==> src/rtl/button_mode_ctrl.sv <==
// rtl/button_mode_ctrl.sv - push-button synchronizer, debouncer, event detector and mode register
module button_mode_ctrl #(
    parameter int DEBOUNCE_CYCLES   = 250000,
    parameter int LONG_PRESS_CYCLES = 25000000,
    parameter bit BTN_ACTIVE_LOW    = 1'b1
) (
    input  logic       CLK,
    input  logic       RST_N,
    input  logic       BTN_IN,
    output logic       BTN_LEVEL,
    output logic       PRESS,
    output logic       RELEASE,
    output logic       LONG_PRESS,
    output logic [1:0] MODE
);

    localparam int DEB_W  = $clog2(DEBOUNCE_CYCLES) + 1;
    localparam int HOLD_W = $clog2(LONG_PRESS_CYCLES) + 1;
    localparam logic              IDLE_LVL  = BTN_ACTIVE_LOW;
    localparam logic [DEB_W-1:0]  DEB_LAST  = DEB_W'(DEBOUNCE_CYCLES - 1);
    localparam logic [HOLD_W-1:0] HOLD_LAST = HOLD_W'(LONG_PRESS_CYCLES - 1);

    typedef enum logic [2:0] {
        IDLE,
        DEB_PRESS,
        PRESSED,
        HELD_LONG,
        DEB_REL
    } state_t;

    state_t              state_q, state_d;
    logic                sync1_q, sync1_d;
    logic                sync2_q, sync2_d;
    logic [DEB_W-1:0]    deb_cnt_q, deb_cnt_d;
    logic [HOLD_W-1:0]   hold_cnt_q, hold_cnt_d;
    logic                long_flag_q, long_flag_d;
    logic                level_q, level_d;
    logic                press_q, press_d;
    logic                release_q, release_d;
    logic                long_q, long_d;
    logic [1:0]          mode_q, mode_d;
    logic                btn_s;

    assign btn_s = BTN_ACTIVE_LOW ? ~sync2_q : sync2_q;

    always_ff @(posedge CLK or negedge RST_N) begin
        if (!RST_N) begin
            sync1_q     <= IDLE_LVL;
            sync2_q     <= IDLE_LVL;
            state_q     <= IDLE;
            deb_cnt_q   <= '0;
            hold_cnt_q  <= '0;
            long_flag_q <= 1'b0;
            level_q     <= 1'b0;
            press_q     <= 1'b0;
            release_q   <= 1'b0;
            long_q      <= 1'b0;
            mode_q      <= 2'd0;
        end else begin
            sync1_q     <= sync1_d;
            sync2_q     <= sync2_d;
            state_q     <= state_d;
            deb_cnt_q   <= deb_cnt_d;
            hold_cnt_q  <= hold_cnt_d;
            long_flag_q <= long_flag_d;
            level_q     <= level_d;
            press_q     <= press_d;
            release_q   <= release_d;
            long_q      <= long_d;
            mode_q      <= mode_d;
        end
    end

    always_comb begin
        sync1_d     = BTN_IN;
        sync2_d     = sync1_q;
        state_d     = state_q;
        deb_cnt_d   = deb_cnt_q;
        hold_cnt_d  = hold_cnt_q;
        long_flag_d = long_flag_q;
        level_d     = level_q;
        press_d     = 1'b0;
        release_d   = 1'b0;
        long_d      = 1'b0;
        mode_d      = mode_q;

        case (state_q)
            IDLE: begin
                if (btn_s) begin
                    state_d   = DEB_PRESS;
                    deb_cnt_d = DEB_W'(1);
                end
            end
            DEB_PRESS: begin
                if (!btn_s) begin
                    state_d   = IDLE;
                    deb_cnt_d = '0;
                end else if (deb_cnt_q == DEB_LAST) begin
                    state_d    = PRESSED;
                    deb_cnt_d  = '0;
                    press_d    = 1'b1;
                    level_d    = 1'b1;
                    hold_cnt_d = '0;
                end else begin
                    deb_cnt_d = deb_cnt_q + DEB_W'(1);
                end
            end
            PRESSED: begin
                if (!btn_s) begin
                    state_d     = DEB_REL;
                    deb_cnt_d   = DEB_W'(1);
                    long_flag_d = 1'b0;
                end else if (hold_cnt_q == HOLD_LAST) begin
                    state_d = HELD_LONG;
                    long_d  = 1'b1;
                    mode_d  = 2'd0;
                end else if (hold_cnt_q != '1) begin
                    hold_cnt_d = hold_cnt_q + HOLD_W'(1);
                end
            end
            HELD_LONG: begin
                if (!btn_s) begin
                    state_d     = DEB_REL;
                    deb_cnt_d   = DEB_W'(1);
                    long_flag_d = 1'b1;
                end
            end
            DEB_REL: begin
                // A bounce back to pressed resumes the hold without losing its count.
                if (btn_s) begin
                    state_d   = long_flag_q ? HELD_LONG : PRESSED;
                    deb_cnt_d = '0;
                end else if (deb_cnt_q == DEB_LAST) begin
                    state_d   = IDLE;
                    deb_cnt_d = '0;
                    release_d = 1'b1;
                    level_d   = 1'b0;
                    if (!long_flag_q) begin
                        mode_d = mode_q + 2'd1;
                    end
                end else begin
                    deb_cnt_d = deb_cnt_q + DEB_W'(1);
                end
            end
            default: begin
                state_d   = IDLE;
                deb_cnt_d = '0;
            end
        endcase
    end

    assign BTN_LEVEL  = level_q;
    assign PRESS      = press_q;
    assign RELEASE    = release_q;
    assign LONG_PRESS = long_q;
    assign MODE       = mode_q;

endmodule

==> config.mk <==
export PLATFORM = asap7
export DESIGN_NAME = button_mode_ctrl
export DESIGN_NICKNAME = d
export VERILOG_FILES = /design/src/rtl/button_mode_ctrl.sv
export SDC_FILE = /design/constraint.sdc
export NUM_CORES = 1
export LEC_CHECK = 0
export ABC_CLOCK_PERIOD_IN_PS = 1060
export BUFFER_PORTS_ARGS = -buffer_cell BUFx4_ASAP7_75t_R
export CAP_MARGIN = 10
export CORE_ASPECT_RATIO = 1.5
export CORE_UTILIZATION = 53
export CORNER = TC
export DETAILED_ROUTE_END_ITERATION = 10
export GPL_ROUTABILITY_DRIVEN = 0
export HOLD_SLACK_MARGIN = 3.0
export PLACE_DENSITY = 0.72
export RECOVER_POWER = 25
export SYNTH_ARGS = -nofsm -noshare
export SYNTH_HDL_FRONTEND = slang
export SYNTH_SLANG_ARGS = --single-unit
==> constraint.sdc <==
# times in ps, capacitances in fF
create_clock -name CLK -period 1060 [get_ports CLK]
set_clock_uncertainty 10 [all_clocks]
set_input_delay 212 -clock CLK [delete_from_list [all_inputs] [get_ports CLK]]
set_output_delay 212 -clock CLK [all_outputs]
set_load 0.5 [all_outputs]
Word level (Yosys, flattened, before mapping)
Index checks and enable logic that the tools add are counted.

word-level totals
  flip-flop bits (word level) = 57
  input port bits = 3
  output and inout port bits = 6
  logic and storage cells = 93

cells by class
  add/sub/neg operators = 3
  eq/ne operators = 23
  mux-type cells = 44
  reductions and logical operators = 12

operator list
  kind                     number
  $mux W26                 5
  $mux W19                 5
  $pmux W19 S4             1
  $pmux W26 S2             1
  $add A26 B1 Y26 const B  1
  $eq A26 B25 Y1 const B   1
  $ne A26 B26 Y1 const B   1
  $mux W3                  8
  $ne A2 B2 Y1 const B     12
  $add A19 B1 Y19 const B  1
  $eq A19 B18 Y1 const B   1
  $mux W1                  15
  $pmux W3 S5              1
  $reduce_and A6 Y1        2
  $mux W2                  5
  $reduce_and A5 Y1        2
  $ne A3 B3 Y1 const B     3
  $reduce_bool A2 Y1       4
  $eq A3 B2 Y1 const B     2
  $pmux W1 S2              2
  $pmux W2 S2              1
  $eq A3 B1 Y1 const B     1
  $eq A3 B3 Y1 const B     1
  $logic_not A3 Y1         1
  other kinds (5)          5

Logic depth before layout (Yosys ltp)
Gate-level depths: netlist (run 1).

  word-level depth = 5
  mapped depth = 10
  gate-level depth less buffers = 6

Least setup slack after synthesis (run 1)
No wires, ideal clock.

  path type = register to register
  start point = register hold_cnt_q[1]
  end point = register hold_cnt_q[13]
  library setup time = 28.1 ps
  data arrival time = 326.5 ps
  data required time = 1021.9 ps
  slack = 695.4 ps
  stages on the path, launching flop included = 10
  path buffers = 3
  clock period less this slack = 364.6 ps
  cells stage by stage = DFFASRHQNx1 > OR3x1 > BUFx2 > OR4x1 > OR3x1 > AO21x1 > BUFx3 > AND2x2 > BUFx4f > AOI22x1

on the way
  cells in the longest elaborated chain, start to end = 5
  elaborated cells on any way between the ends = 10
  classes of those cells = add/sub (1); eq/ne (4); mux (4); reduce/logical (1)

RTL lines
  element                 RTL line  RTL
  start, declared         35        logic [HOLD_W-1:0] hold_cnt_q, hold_cnt_d;
  start signal, assigned  64        hold_cnt_q <= hold_cnt_d;
  $add A26 B1 Y26         118       hold_cnt_d = hold_cnt_q + HOLD_W'(1);
  $mux W26                117       end else if (hold_cnt_q != '1) begin
  $mux W26                113       end else if (hold_cnt_q == HOLD_LAST) begin
  $mux W26                109       if (!btn_s) begin
  $pmux W26 S2            87        case (state_q)

Several ways; a longest one is shown, not always the timed one. The select of a mux whose other input is x is not followed.
A chain may end at the register's enable or synchronous reset.

Worst setup path in the final report (run 1)
  start point = register state_q[1]
  end point = register hold_cnt_q[13]

on the way
  cells in the longest elaborated chain, start to end = 3
  elaborated cells on any way between the ends = 10
  classes of those cells = eq/ne (7); mux (1); reduce/logical (2)

RTL lines
  element                                                       RTL line  RTL
  start, declared                                               31        state_t state_q, state_d;
  start signal, assigned                                        62        state_q <= state_d;
  $eq A3 B1 Y1 or $eq A3 B2 Y1 (tied branches)                  87
  $ne A2 B2 Y1 (no line) or $reduce_bool A2 Y1 (tied branches)  -
  $reduce_and A6 Y1 (no line)                                   -

Several ways; a longest one is shown, not always the timed one.

==> impl_metrics.ini, run 1 <==
[run_status]
run_status = completed

[critical_path]
critical-path-max-stage-delay_ps = 109
cpMaxStageDelayCell = AND3x1
crit_chain = INVx1 > AND3x1 > INVx1 > AO21x1 > AND2x2 > AOI22x1
critPathMostFrequentCell = INVx1
cp_num_cells = 6
startpoint_type = flip-flop
criticalPathCategory = reg2reg
timing.critical_path.buf_inv = 2
crit_arrival_ps = 489
critical_path.top_delay_family = simple AND/OR/NAND/NOR gates
cp-startpoint = state_q[1]
required_ps = 1090
crit-reg2reg-launch = state_q[1]
critPathCaptureType = flip-flop
crit_fanout = 20
reg2reg_slack_ps = 601
ff2ff_path_depth = 6

[final_layout]
syn2layout_area_growth_pct = 11.6
most-common-layout-cells = DFFASRHQNx1 (57), TIEHIx1 (57), INVx1 (34)
post_route_cells_drive_above_1_share_pct = 21.4
final_nets = 415
layoutNonFillerInstCount = 502
diodes = 0
finalInstanceArea_um2 = 56.1

[global_routing]
grt_usage_pct = 8.53
gr-total-overflow = 0
global_route_wire_length_before_repair_um = 1510
grt_pass1_vias = 3260
maximum_number_of_pins_on_one_net_before_global_route_repair = 58

[sta]
share_of_the_cycle_needed_by_the_critical_path_after_routing_pct = 43.3
timing_worst_slew_pin_value_ps = 268
slew_viol_final = 0
tns_ps = 0
finalHoldViolCount = 0
slew_headroom_pct = 16.2
setup_viol = 0
clock.fmax_mhz = 2180
period_needed_ps = 459
grt_setup_unrepaired = false

[power_and_ir_drop]
leakagePower_nw = 40.4
ir_worst_vdd_mv = 0.909
cellPowerDensity_nw_per_um2 = 2120
power.total_w = 0.000119

[cts]
cts_repair_resize_count = 0
cts_inserted_buffers = 9
clk-insertion-delay-late_ps = 61
post-cts-setup-buffers = 0
cts.path.max_buffers = 2
clkSlewWorstSetupHoldPaths_ps = 20
tritoncts = built
cts.root.buffer_cell = BUFx4
htree_num_levels = 3
cts.sinks = 57
cts_hold_buf = 0

[floorplan]
floorplan.die.height_um = 13.9
top_level_ports = 9
initial_utilization_pct = 54.9
floorplan.core_area_um2 = 91.5
die-width_um = 9.95
placement_rows = 43
die_area_um2 = 139

[logic_synthesis]
synth_seq_cells = 57
synth_area_leader_cell = DFFASRHQNx1
ys_top_cells_by_area = DFFASRHQNx1 (43%), OAI21x1 (7.2%), OR4x1 (5.9%)
synthSimpleGateAreaFrac_pct = 29.9
synth_comb_area_leader = simple AND/OR/NAND/NOR gates
synth_compound_area_share_pct = 19.2
synth.yosys.seq_area_share_pct = 43.0
yosys.area_share.adder_pct = 0
netlist_area_um2 = 50.2
yosys_warnings = 1
synthXorXnorAreaFrac_pct = 0.958
syn_inst = 359
synth_ff_type = DFFASRHQNx1
ys_types = 32
ys_async_sr_fraction_pct = 100
netlist.area_leader.share_pct = 43.0
synthesized_area_divided_by_synthesized_cell_count_um2 = 0.140

[drt]
dr_wl_m3_um = 545
via_per_inst = 7.02
routed_wire_length_per_instance_um = 1.85
m4_length_um = 54
drt_drc_violations_left = 0
detailroute.via_count = 3525
detailedRoute.firstPassIterationCount = 4
postRouteAntennaNets = 0
drtIter0Drc = 83
detail_route.wirelength.m2_um = 312
drt-total-wl_um = 929

[run]
max_cap_violations = 0

[place]
portBuffers = 8
placedInstanceArea_um2 = 54.0
placedCellCount = 487
hpwlAfterDp_um = 672

[min_path]
min-delay-start = sync1_q
timing.hold.worst_path_depth = 1
holdCritPathClass = reg2reg
-- stage by stage --
stage                     util [%]  hold WS, ps  setup slack (ps)
final                         61.2         36.4               601
after global routing          61.2         37.9               584
after CTS                     61.3         36.9               603
after detailed placement      59.0         37.4               603
after global placement        59.0         37.2               609
after floorplan                  -         36.6               695
-- area by class of cell --
class	instances	area (um^2)
Inverter	34	1.49
Timing Repair Buffer	8	0.787
Multi-Input combinational cell	245	25.1
Clock buffer	15	2.06
Sequential cell	57	21.6
Fill cell	514	35.5
Tie cell	57	2.49
Tap cell	86	2.51
-- cells in the mapped netlist (11+ instances only) --
library cell	count
OA211x2	12
DFFASRHQNx1	57
OR4x1	29
NOR2x1	13
INVx1	34
AND3x1	14
BUFx2	14
OR2x2	11
AO21x1	13
AND2x2	24
OAI21x1	31
OR3x1	29
OA21x2	11
NAND2x1	20
-- logic make-up after synthesis --
logic type / Yosys count
buf+inv: 56
other cells: 1
xor+xnor: 3
compound gates: 84
flops: 57
simple gates: 158
-- per-layer routing --
metal	share of wire [%]	global-route usage, %	up-vias
M1	-	-	1326
M5	1.8	2.49	0
M2	34	16.3	2023
M3	59	20.2	154
M4	5.8	2.04	22
M7	0	0	-
M6	0	0	0
-- power by group --
group	leakage [nW]	total (W)	internal, W	switching, W
clock network	2.71	0.0000591	0.0000363	0.0000228
registers	8.16	0.0000433	0.0000393	0.00000396
logic	29.5	0.0000166	0.00000638	0.0000102
-- registers in the layout, indices dropped and copies added, names as in the netlist, 2 cells and up --
signal      count
hold_cnt_q     26
deb_cnt_q      19
state_q         3
MODE            2
-- final timing paths --
path / endpoint
max in group asynchronous: sync1_q
hold / removal: sync2_q
hold reg to reg: sync2_q
setup / recovery: hold_cnt_q[13]
setup reg to reg: hold_cnt_q[13]
min in group asynchronous: hold_cnt_q[8]
Note: power is estimated with default switching activity, not from simulation.
==> run 2: changes to the inputs <==
ABC_CLOCK_PERIOD_IN_PS = 404   (was 1060)
PLACE_DENSITY = 0.74   (was 0.72)
clock period = 404 ps   (was 1060 ps; I/O delays follow)
==> run 2 against run 1 <==
Compared with the run above: largest cell class unchanged; largest power group unchanged; die area stayed put; highest routed layer unchanged; final cell count is 2.8% higher; setup slack worse by 580 ps; via count is 0.77% higher; maximum frequency is 21% higher; sequential power grew to 2.5 times the previous value; critical path depth is 1 higher; cell area is 1.6% higher; count of clock-buffer cells in the layout stayed put.
==> impl_metrics.ini, run 2 (synthesis results as in run 1) <==
[run_status]
run_status = completed

[global_routing]
global_route_wire_length_before_repair_um = 1520
grt_usage_pct = 8.67
gr-total-overflow = 0
maximum_number_of_pins_on_one_net_before_global_route_repair = 58
grt_pass1_vias = 3298

[power_and_ir_drop]
ir_worst_vdd_mv = 2.48
power_frac_seq_pct = 37.2
power_switching_share_pct = 32.9
power.combinational.fraction_pct = 16.6
clockPowerShare_pct = 46.2
cellPowerDensity_nw_per_um2 = 5200
leakagePower_nw = 42.4
power_report.internal_total_w = 0.000199
total_switching_power_w = 0.0000972

[sta]
period_needed_ps = 380
worst_slack_ps = 24.4
finalHoldViolCount = 0
timing_worst_slew_pin_value_ps = 273
finalHoldWorstSlack_ps = 16.3
setup_viol = 0
clock.fmax_mhz = 2630
slew_viol_final = 0
tns_ps = 0
grt_setup_unrepaired = false
slew_headroom_pct = 14.6
share_of_the_cycle_needed_by_the_critical_path_after_routing_pct = 94.0

[critical_path]
crit_chain = OR5x1 > OR3x1 > OR2x2 > AO21x1 > BUFx3 > NAND2x1 > OA21x2
crit_end = hold_cnt_q[8]
cpMaxStageDelayCell = DFFASRHQNx1
timing.critical_path.buf_inv = 1
crit_arrival_ps = 412
critical-path-max-stage-delay_ps = 79
critPathCaptureType = flip-flop
cp_num_cells = 7
required_ps = 437
worstReg2RegEnd = hold_cnt_q[8]
crit-reg2reg-launch = hold_cnt_q[3]
startpoint_type = flip-flop
crit_fanout = 12
ff2ff_path_depth = 7
criticalPathCategory = reg2reg
critical_path.top_delay_family = simple AND/OR/NAND/NOR gates
reg2reg_slack_ps = 24
cp-startpoint = hold_cnt_q[3]

[floorplan]
die-width_um = 9.95
placement_rows = 43
die_area_um2 = 139
top_level_ports = 9
floorplan.die.height_um = 13.9
floorplan.core_area_um2 = 91.5
initial_utilization_pct = 54.9

[cts]
clk-insertion-delay-late_ps = 61
tritoncts = built
cts.root.buffer_cell = BUFx4
clkSlewWorstSetupHoldPaths_ps = 20
cts_repair_resize_count = 0
post-cts-setup-buffers = 0
cts.path.max_buffers = 2
htree_num_levels = 3
cts_hold_buf = 0
cts.sinks = 57
cts_inserted_buffers = 9

[drt]
postRouteAntennaNets = 0
drt_drc_violations_left = 0
detailroute.via_count = 3552
drtIter0Drc = 75
drt-total-wl_um = 930
detail_route.wirelength.m2_um = 297
detailedRoute.firstPassIterationCount = 3
dr_wl_m3_um = 550
via_per_inst = 6.88
m4_length_um = 55
routed_wire_length_per_instance_um = 1.80

[final_layout]
final_nets = 428
syn2layout_area_growth_pct = 13.3
top_register = hold_cnt_q
finalInstanceArea_um2 = 56.9
layout_top_registers = hold_cnt_q (26), deb_cnt_q (19), state_q (3)
diodes = 0
largest_register_ff_count = 26
most-common-layout-cells = DFFASRHQNx1 (57), TIEHIx1 (57), INVx1 (34)
multi_input_area_um2 = 25.1
sequential_cell_area_um2 = 21.6
layout.filler_cells = 519
post_route_cells_drive_above_1_share_pct = 24.0
layoutNonFillerInstCount = 516

[run]
max_cap_violations = 0

[min_path]
holdCritPathClass = in2reg

[place]
placedInstanceArea_um2 = 55.2
placedCellCount = 500
portBuffers = 8
dpl_worst_slack_ps = 31.8
hpwlAfterDp_um = 672
## run 2: layout make-up
class	instances	share of cell area [%]
clock buffer	15	3.02
clock inverter	1	0.128
sequential	57	38.0
multi-input combinational	245	44.1
tap	86	4.40
timing repair buffer	21	3.38
tie	57	4.38
inverter	34	2.61
## run 2: worst reg2reg max path: stages (launching register included)
cell,delay (ps)
DFFASRHQNx1,79
OR5x1,54
OR3x1,62
OR2x2,40
AO21x1,33
BUFx3,31
NAND2x1,24
OA21x2,28
## run 2: how the worst min path moves through the flow
| stage | from | end | slack (ps) | depth (start not counted) |
|---|---|---|---|---|
| global placement | sync1_q | sync2_q | 37 | 1 |
| finish | BTN_IN | sync1_q | 16 | 1 |
| CTS | BTN_IN | sync1_q | 14 | 1 |
| global route | BTN_IN | sync1_q | 11 | 1 |
| floorplan | sync1_q | sync2_q | 37 | 1 |
| detailed placement | sync1_q | sync2_q | 37 | 1 |
## run 2: power groups by stage
stage	logic [W]	registers, W	clock network, W
after floorplan	0.0000471	0.000112	0
after global placement	0.0000488	0.000113	0
after detailed placement	0.0000489	0.000113	0
after CTS	0.0000491	0.000110	0.000138
after global routing	0.0000520	0.000111	0.000144
final	0.0000491	0.000110	0.000137
## run 2: metal layers
metal / global-route usage [%] / vias up / part of all wire, %
M1: - / 1353 / -
M2: 16.4 / 2036 / 32
M3: 20.3 / 144 / 59
M4: 2.01 / 19 / 5.9
M5: 3.09 / 0 / 2.8
M6: 0 / 0 / 0
M7: 0 / - / 0
## run 2: per-stage QoR
step / utilization (%) / power, W
after CTS: 62.2 / 0.000298
after global routing: 62.2 / 0.000307
final: 62.2 / 0.000296
after floorplan: - / 0.000159
after detailed placement: 60.3 / 0.000162
after global placement: 60.3 / 0.000162
